[src/rtl/regfile_8x16.sv]
// regfile_8x16: eight 16-bit registers with one write port, two combinational
// read ports and a per-register busy scoreboard for tracking pending writebacks.
// Ports: clk/rst (async active-high); we/waddr/wdata write port;
//        ra_addr/rb_addr -> ra_data/rb_data, ra_busy/rb_busy read ports;
//        lock_en/lock_addr set a busy bit; busy exposes the full scoreboard.
module regfile_8x16 #(
  parameter bit          BYPASS    = 1'b1,
  parameter logic [15:0] RESET_VAL = 16'h0000
) (
  input  logic        clk,
  input  logic        rst,
  input  logic        we,
  input  logic [2:0]  waddr,
  input  logic [15:0] wdata,
  input  logic [2:0]  ra_addr,
  input  logic [2:0]  rb_addr,
  input  logic        lock_en,
  input  logic [2:0]  lock_addr,
  output logic [15:0] ra_data,
  output logic [15:0] rb_data,
  output logic        ra_busy,
  output logic        rb_busy,
  output logic [7:0]  busy
);

  logic [15:0] regs_q [8];
  logic [15:0] regs_d [8];
  logic [7:0]  busy_q;
  logic [7:0]  busy_d;

  logic ra_fwd;
  logic rb_fwd;

  always_comb begin
    regs_d = regs_q;
    busy_d = busy_q;
    if (we) begin
      regs_d[waddr] = wdata;
      busy_d[waddr] = 1'b0;
    end
    // Lock is applied after the write clear so a same-index lock wins.
    if (lock_en) begin
      busy_d[lock_addr] = 1'b1;
    end
  end

  always_ff @(posedge clk or posedge rst) begin
    if (rst) begin
      for (int i = 0; i < 8; i++) begin
        regs_q[i] <= RESET_VAL;
      end
      busy_q <= 8'h00;
    end else begin
      regs_q <= regs_d;
      busy_q <= busy_d;
    end
  end

  // A write landing this cycle satisfies any pending lock on that register,
  // so a forwarded read is reported as not busy.
  assign ra_fwd = BYPASS && we && (waddr == ra_addr);
  assign rb_fwd = BYPASS && we && (waddr == rb_addr);

  assign ra_data = ra_fwd ? wdata : regs_q[ra_addr];
  assign rb_data = rb_fwd ? wdata : regs_q[rb_addr];
  assign ra_busy = busy_q[ra_addr] & ~ra_fwd;
  assign rb_busy = busy_q[rb_addr] & ~rb_fwd;
  assign busy    = busy_q;

endmodule

[config.mk]
export PLATFORM = ihp-sg13g2
export DESIGN_NAME = regfile_8x16
export DESIGN_NICKNAME = d
export VERILOG_FILES = /design/src/rtl/regfile_8x16.sv
export SDC_FILE = /design/constraint.sdc
export NUM_CORES = 1
export LEC_CHECK = 0
export ABC_AREA = 1
export BUFFER_PORTS_ARGS = -buffer_cell sg13g2_buf_2
export CAP_MARGIN = 5
export CORE_MARGIN = 25
export CORE_UTILIZATION = 55
export CTS_CLUSTER_DIAMETER = 80
export DETAILED_ROUTE_END_ITERATION = 7
export HOLD_SLACK_MARGIN = 0.05
export PLACE_DENSITY = 0.79
export SLEW_MARGIN = 30
export SYNTH_ARGS = -nofsm -noshare
export SYNTH_HDL_FRONTEND = slang
export SYNTH_SLANG_ARGS = --single-unit
[constraint.sdc]
create_clock -name clk -period 3 [get_ports clk]
set_input_delay 0.3 -clock clk [delete_from_list [all_inputs] [get_ports clk]]
set_output_delay 0.3 -clock clk [all_outputs]
set_load 0.02 [all_outputs]
==> run summary, run 1 <==
hold_buf cts -> 0
Crit Path Category -> input port to output port
Setup crit start kind -> input port
First DRT Iteration DRCs -> 764
Final WS setup -> 890.1 ps
critical path, cell by cell -> buf_2 -> buf_1 -> buf_1 -> buf_1 -> buf_1 -> buf_1 -> nor2_1 -> nor2b_1 -> nand2_1 -> nand3_1 -> nand3_1 -> nand2_1 -> buf_2
crit path to -> ra_data[4]
CP Launch Point -> ra_addr[2]
Max Slew Vio Count -> 0
Critical Path Fanout Max -> 8
IO Count -> 74
Highest Signal Layer -> Metal5
Peak VDD IR -> 12110 uV
antenna diode instance count -> 0
status -> finished with violations
DRT Pass-1 Iters -> 5
Yosys Warn Count -> 1
fraction of layout cells with a size suffix above 1 -> 0.1186
DRC Markers -> 0
Via-to-Cell Ratio -> 6.379
post-route cell area -> 0.01816 mm2
reg-to-reg slack, setup -> 2490 ps
global-route wire length before repair -> 59310 um
RR Startpoint -> regs_q[9]$_DFFE_PP0P_
Avg Cell Area, Syn -> 12.67 um2
vias in the first global route -> 8622
PostCTS Resize Cnt -> 0
Die Span X -> 220.9 um
max-fanout violation count -> 1
CP bufs+invs -> 7
WP data arrival -> 1810 ps
final setup vio count -> 0
syn nets -> 1300
WL Metal4 -> 3011 um
Achievable Freq -> 473.9 MHz
Area growth, synth to finish -> 13.07%
final net count -> 1476
via count -> 9249
clock slew at reported path FFs -> 20 ps
Cell Pwr Density -> 343.7 mW/mm2
most frequent cells in the layout -> nand2_1 (430), nand3_1 (199), inv_1 (145), o21ai_1 (145), dfrbpq_1 (136)
GR Overflow Total -> 0
Tap Count -> 0
Final GP Congestion -> 0.5337
min Tclk post-route -> 2110 ps
Netlist Area Pre-Place -> 0.01606 mm2
fin crit share -> 0.7033
num rows -> 44
CP Capture Type -> output port
initial antenna violation count -> 0
CTS root buf -> buf_8
Slowest cell on crit path -> buf_1
setup bufs post-CTS -> 0
DP Area -> 0.01662 mm2
commonest non-fill, non-tap cell in the layout -> nand2_1
worst path required time -> 2700 ps
clk sinks -> 136
Tot GR Track Use -> 0.1058
Slew HR -> 0.8283
DR WL/cell -> 26.89 um
Port-buffer cells -> 73
starting density of the core -> 0.5668
clock latency on the worst-skew pair -> 370 ps
pre-CTS WS -> 893.6 ps
wl on Metal2 -> 18870 um
CTS tree -> done
reg2reg end -> regs_q[9]$_DFFE_PP0P_
Metal3 Wirelength -> 17040 um
Setup Skew -> 0 ps
die area -> 0.04880 mm2
DP Wirelength -> 29470 um
Crit path largest cell delay -> 210 ps
worst r2r path cells -> 2
Mapped Cells -> 1268
sequential area share after synthesis -> 0.4147
Stages on worst setup path -> 13
P_leak -> 741.3 nW
most frequent CP cell -> buf_1
Min-Delay Path Class -> input port to flip-flop
final WL -> 38990 um
largest net degree at the start of global routing -> 17
DRT antenna net count -> 0
hold depth -> 2
unrepaired setup endpoints after global routing -> false
worst-margin pin slew -> 430.5 ps
total CTS buffers -> 49
chip height -> 220.9 um
Hold Violations, Final -> 0
Unique masters post-synth -> 23
flops & latches, synth -> 136
H-tree Lvls -> 5
core footprint -> 0.02834 mm2
cell family with most CP delay -> buffers and inverters
maxcap violations -> 0
failing checks -> fanout limit
Fin Setup TNS -> 0 ps
CTS max path bufs -> 3
-- where the power goes --
group          switching, W  internal [W]
sequential         0.000114       0.00289
combinational      0.000624      0.000332
clock              0.000696       0.00159
total               0.00143       0.00481
-- how the worst min path moves through the flow --
stage / start / to / slack, ps
after floorplan: regs_q[36]$_DFFE_PP0P_ / regs_q[36]$_DFFE_PP0P_ / 270
after global placement: regs_q[96]$_DFFE_PP0P_ / regs_q[96]$_DFFE_PP0P_ / 280
after detailed placement: regs_q[122]$_DFFE_PP0P_ / regs_q[122]$_DFFE_PP0P_ / 280
after CTS: lock_addr[0] / busy[4]$_DFF_PP0_ / 90
after global routing: wdata[14] / regs_q[30]$_DFFE_PP0P_ / 100
final: lock_addr[0] / busy[4]$_DFF_PP0_ / 110
-- registers in the layout (all words and copies together), names as in the netlist --
name,count
regs_q,128
busy,8
-- layout make-up --
| class | instances | area [um2] |
|---|---|---|
| Timing Repair Buffer | 208 | 1642 |
| Sequential cell | 136 | 6662 |
| Inverter | 147 | 870.9 |
| Clock buffer | 49 | 1504 |
| Multi-Input combinational cell | 902 | 7441 |
| Fill cell | 1515 | 10180 |
| Clock inverter | 8 | 43.55 |
-- worst reg2reg max path, stage delays in order (launching register included) --
cell      delay [ps]
dfrbpq_1         170
inv_1             90
o21ai_1          120
-- metrics by stage --
stage               total power (W)    util  instances  hold slack (ps)
global placement           0.003924  0.5863       1393            276.9
CTS                        0.006233  0.6409       1450            91.08
floorplan                  0.003662       -       1268            267.5
detailed placement         0.003955  0.5863       1393            281.7
global route               0.006468  0.6409       1450            98.40
finish                     0.006242  0.6409       1450            114.6
-- logic make-up (layout without fill, tap and decap cells) --
kind of cell / Yosys count / after routing / synth area share
AND/OR/NAND/NOR: 745 / 745 / 0.3732
buffers and inverters: 230 / 412 / 0.1221
AO/OA/AOI/OAI: 153 / 153 / 0.08640
flip-flops: 136 / 136 / 0.4147
XOR/XNOR: 4 / 4 / 0.003614
-- synth_stat cells, drive strengths merged --
| cell type | number | area, um2 |
|---|---|---|
| buf | 83 | 1090 |
| nor2 | 38 | 283.0 |
| nand3 | 199 | 1805 |
| dfrbpq | 136 | 6662 |
| a21oi | 8 | 72.58 |
| xor2 | 4 | 58.06 |
| o21ai | 145 | 1315 |
| nor3 | 2 | 25.40 |
| nand4 | 2 | 21.77 |
| inv | 147 | 870.9 |
| nor2b | 37 | 335.7 |
| nand2 | 467 | 3524 |
-- layer usage --
layer   global-route usage  up-vias
Metal1                   -     4455
Metal2              0.2646     4283
Metal3              0.1653      500
Metal4            0.004166       11
Metal5                   0        -
Power figures use the tool's default switching activity.
==> run 2, diff against run 1 <==
- clock period: 3 -> 1.75 ns (I/O delays scaled with it)
==> run 2 against run 1 <==
Against the previous run:
- combinational power rose by 79%
- final cell count rose by 3.1%
- the flow still finishes with violations (fanout limit)
- clock power rose by 71%
- critical path depth is 2 lower
- sequential power up 72%
- first-iteration DRC count grew 0.52%
- largest cell class unchanged
- clock-buffer cell count did not move
==> run summary, run 2 (synthesis gave the netlist of run 1 again) <==
status -> finished with violations
failing checks -> fanout limit
CTS max path bufs -> 3
fin crit share -> 0.8412
Tot GR Track Use -> 0.1096
fraction of layout cells with a size suffix above 1 -> 0.1271
P_leak -> 714.5 nW
Max Slew Vio Count -> 0
Critical Path Fanout Max -> 7
clock latency on the worst-skew pair -> 360 ps
DRC Markers -> 0
Area growth, synth to finish -> 16.67%
Hold Violations, Final -> 0
DP Wirelength -> 30390 um
min Tclk post-route -> 1472 ps
Cell Pwr Density -> 573.7 mW/mm2
Die Span X -> 220.9 um
DRT antenna net count -> 0
Slowest cell on crit path -> buf_1
final net count -> 1521
critical path, cell by cell -> buf_2 -> buf_2 -> buf_1 -> buf_1 -> nor2_1 -> nor2b_1 -> nand2_1 -> nand3_1 -> nand3_1 -> nand2_1 -> buf_2
Achievable Freq -> 679.3 MHz
initial antenna violation count -> 0
global-route wire length before repair -> 61790 um
GR Overflow Total -> 0
core footprint -> 0.02834 mm2
via count -> 9520
Largest Register -> regs_q
CP Capture Type -> output port
worst-margin pin slew -> 384.1 ps
DRT Pass-1 Iters -> 5
PostCTS Resize Cnt -> 0
Setup crit start kind -> input port
Setup Skew -> 0 ps
Final GP Congestion -> 0.5403
clock slew at reported path FFs -> 20 ps
CTS root buf -> buf_8
CP Launch Point -> ra_addr[2]
H-tree Lvls -> 5
Via-to-Cell Ratio -> 6.368
total CTS buffers -> 49
antenna diode instance count -> 0
die area -> 0.04880 mm2
starting density of the core -> 0.5668
Fin Setup TNS -> 0 ps
max reg flops -> 128
CTS tree -> done
worst r2r path cells -> 3
num rows -> 44
vias in the first global route -> 8966
commonest non-fill, non-tap cell in the layout -> nand2_1
final WL -> 40180 um
final setup vio count -> 0
max-fanout violation count -> 1
chip height -> 220.9 um
DR WL/cell -> 26.88 um
Port-buffer cells -> 73
Tap Count -> 0
WP data arrival -> 1300 ps
reg2reg end -> busy[0]$_DFF_PP0_
Min-Delay Path Class -> input port to flip-flop
worst path required time -> 1570 ps
Slew HR -> 0.8468
largest net degree at the start of global routing -> 17
maxcap violations -> 0
First DRT Iteration DRCs -> 768
unrepaired setup endpoints after global routing -> false
Crit path largest cell delay -> 180 ps
most frequent CP cell -> buf_2
IO Count -> 74
Peak VDD IR -> 17150 uV
most frequent cells in the layout -> nand2_1 (430), nand3_1 (199), o21ai_1 (145)
Crit Path Category -> input port to output port
clk sinks -> 136
RR Startpoint -> busy[0]$_DFF_PP0_
crit path to -> ra_data[7]
reg-to-reg slack, setup -> 890 ps
utilization after layout -> 0.6613
[run 2: through the flow]
step                      cell area, um2  setup WS, ps  cells  hold WS [ps]  power, W
after floorplan                    16070         179.7   1268         256.4  0.006256
after global placement             16810         343.4   1414         276.9  0.006753
after detailed placement           16820         330.2   1415         280.6  0.006813
after CTS                          18740         324.4   1495         89.56   0.01073
after global routing               18740         208.1   1495         110.1   0.01112
final                              18740         277.9   1495         123.0   0.01075
[run 2: cell type report]
cell class / count / area (um2)
clock buffers: 49 / 1504
multi-input cells: 902 / 7441
repair buffers: 253 / 2219
flip-flops and latches: 136 / 6662
inverters: 147 / 872.7
fillers: 1481 / 9598
clock inverters: 8 / 43.55
[run 2: worst max-delay path, delay by kind of cell]
kind          cells  cell delay, ps
simple gates      6             420
buf+inv           5             700
[run 2: how the worst min path moves through the flow]
stage                                      start                     end  slack (ps)  cells past startpoint
after detailed placement  regs_q[90]$_DFFE_PP0P_  regs_q[90]$_DFFE_PP0P_         280                      2
after global placement    regs_q[44]$_DFFE_PP0P_  regs_q[44]$_DFFE_PP0P_         280                      2
final                                   waddr[0]  regs_q[94]$_DFFE_PP0P_         120                      4
after floorplan                     lock_addr[0]       busy[2]$_DFF_PP0_         260                      1
after CTS                               waddr[0]  regs_q[94]$_DFFE_PP0P_          90                      4
after global routing                    waddr[0]  regs_q[94]$_DFFE_PP0P_         110                      4
[run 2: layer usage]
layer   track usage  up-vias  wire length [um]
Metal1            -     4564                 -
Metal2       0.2719     4414             19320
Metal3       0.1705      534             17460
Metal4     0.007516        8              3350
Metal5            0        -                48
[run 2: power by group]
group,switching [W],internal (W)
combinational,0.00110,0.000609
sequential,0.000197,0.00495
clock,0.00117,0.00272
total,0.00247,0.00828
[run 2: repair_timing]
action | CTS | global route
setup buffers | 0 | 0
endpoints found under the hold margin | 39 | 0
hold buffers | 23 | 0
==> run 3, diff against run 2 <==
- clock period: 1.75 -> 1.25 ns (I/O delays scaled with it)
==> run 3 against run 2 <==
Against the previous run:
- the flow finishes with violations (fanout limit, setup timing)
- setup slack worse by 280 ps
- flip-flop and latch count unchanged
- sequential share of layout area down 1.5 points
- critical path depth down 4
- final cell count up 1.0%
- hold slack better by 9.3 ps
- clock skew unchanged
- register-to-register slack worse by 480 ps
- clock power up 40%
- utilization up 4.1 points
- largest cell class unchanged
- largest power group unchanged
- highest routed layer unchanged
==> run summary, run 3 (synthesis gave the netlist of run 1 again) <==
CTS tree -> done
Slew HR -> 0.8999
P_leak -> 680.2 nW
Final GP Congestion -> 0.5435
clock slew at reported path FFs -> 30 ps
DP Area -> 0.01719 mm2
Setup crit start kind -> flip-flop
maxcap violations -> 0
most frequent cells in the layout -> nand2_1 (390), nand3_1 (199), o21ai_1 (145)
Critical Path Fanout Max -> 2
DRC Markers -> 0
Min-Delay Path Class -> input port to async pin
die area -> 0.04880 mm2
Via-to-Cell Ratio -> 6.386
clk sinks -> 136
chip height -> 220.9 um
initial antenna violation count -> 0
post-route cell area -> 0.01990 mm2
largest net degree at the start of global routing -> 17
starting density of the core -> 0.5668
DRT antenna net count -> 0
failing checks -> fanout limit, setup timing
total CTS buffers -> 49
DP Wirelength -> 30240 um
Tap Count -> 0
unrepaired setup endpoints after global routing -> true
Post-Layout Cell Count -> 1510
Final WS setup -> -3.981 ps
WL Metal4 -> 3596 um
max reg flops -> 128
CP Launch Point -> regs_q[118]$_DFFE_PP0P_
RR Startpoint -> busy[0]$_DFF_PP0_
WP data arrival -> 1130 ps
fin crit share -> 1.003
via count -> 9643
Crit Path Category -> flip-flop to output port
wl on Metal2 -> 20300 um
fraction of layout cells with a size suffix above 1 -> 0.2748
CP Capture Type -> output port
worst path required time -> 1120 ps
CTS root buf -> buf_8
num rows -> 44
CTS max path bufs -> 3
DRT Pass-1 Iters -> 5
max-fanout violation count -> 1
global-route wire length before repair -> 61390 um
Die Span X -> 220.9 um
Port-buffer cells -> 73
Largest Register -> regs_q
worst-margin pin slew -> 250.9 ps
First DRT Iteration DRCs -> 858
IO Count -> 74
final hold slack -> 132.3 ps
GR Overflow Total -> 0
H-tree Lvls -> 5
status -> finished with violations
Setup Skew -> 0 ps
final net count -> 1536
Area growth, synth to finish -> 23.88%
placed cell count -> 1418
min Tclk post-route -> 1254 ps
DR WL/cell -> 27.55 um
Cell Pwr Density -> 781.1 mW/mm2
Metal3 Wirelength -> 17580 um
Tot GR Track Use -> 0.1099
final WL -> 41600 um
Hold Violations, Final -> 0
utilization after layout -> 0.7022
core footprint -> 0.02834 mm2
Achievable Freq -> 797.5 MHz
vias in the first global route -> 8815
antenna diode instance count -> 0
Peak VDD IR -> 27520 uV
final setup vio count -> 1
commonest non-fill, non-tap cell in the layout -> nand2_1
Max Slew Vio Count -> 0
clock latency on the worst-skew pair -> 380 ps
## run 3: final timing paths
| path | to | slack, ps | depth (start not counted) |
|---|---|---|---|
| hold reg to reg | regs_q[56]$_DFFE_PP0P_ | 290 | 2 |
| hold / removal | regs_q[66]$_DFFE_PP0P_ | 130 | 3 |
| max in group asynchronous | regs_q[126]$_DFFE_PP0P_ | 760 | 4 |
| min in group clk | regs_q[62]$_DFFE_PP0P_ | 140 | 4 |
| setup reg to reg | busy[0]$_DFF_PP0_ | 410 | 3 |
| setup / recovery | rb_data[6] | -4 | 7 |
## run 3: critical path: stages (launching register included)
cell and delay, ps:
dfrbpq_2 190, inv_2 40, nand2_2 30, nand3_1 100
nand3_1 100, nand3_1 140, nand2_2 60, buf_8 80
## run 3: layout make-up
cell class,instances,area [um2]
multi-input combinational,902,7635
fill,1396,8441
clock inverter,8,43.55
timing repair buffer,268,2879
sequential,136,6770
clock buffer,49,1504
inverter,147,1069
## run 3: routing by layer
layer	vias up	part of all wire	track usage
Metal1	4591	-	-
Metal2	4464	0.49	0.2789
Metal4	12	0.086	0.005071
Metal3	576	0.42	0.1680
Metal5	-	0.0030	0
## run 3: repair_timing
item	CTS	global route
setup buffers	0	12
pin swaps	7	91
hold endpoints to repair	40	0
setup endpoints to repair	3	34
gates resized for setup	10	210
hold buffers	23	0
## run 3: stage by stage
stage               setup slack (ps)  power [W]  setup TNS [ps]
floorplan                      325.6   0.008747               0
global placement               50.10   0.009500               0
detailed placement             37.80   0.009582               0
CTS                           0.1353    0.01508               0
global route                  -83.43    0.01608           -1165
finish                        -3.981    0.01554          -3.981
## run 3: where the power goes
part	total, W	switching (W)	internal (W)
sequential	0.00737	0.000354	0.00702
clock	0.00546	0.00165	0.00381
combinational	0.00272	0.00163	0.00108
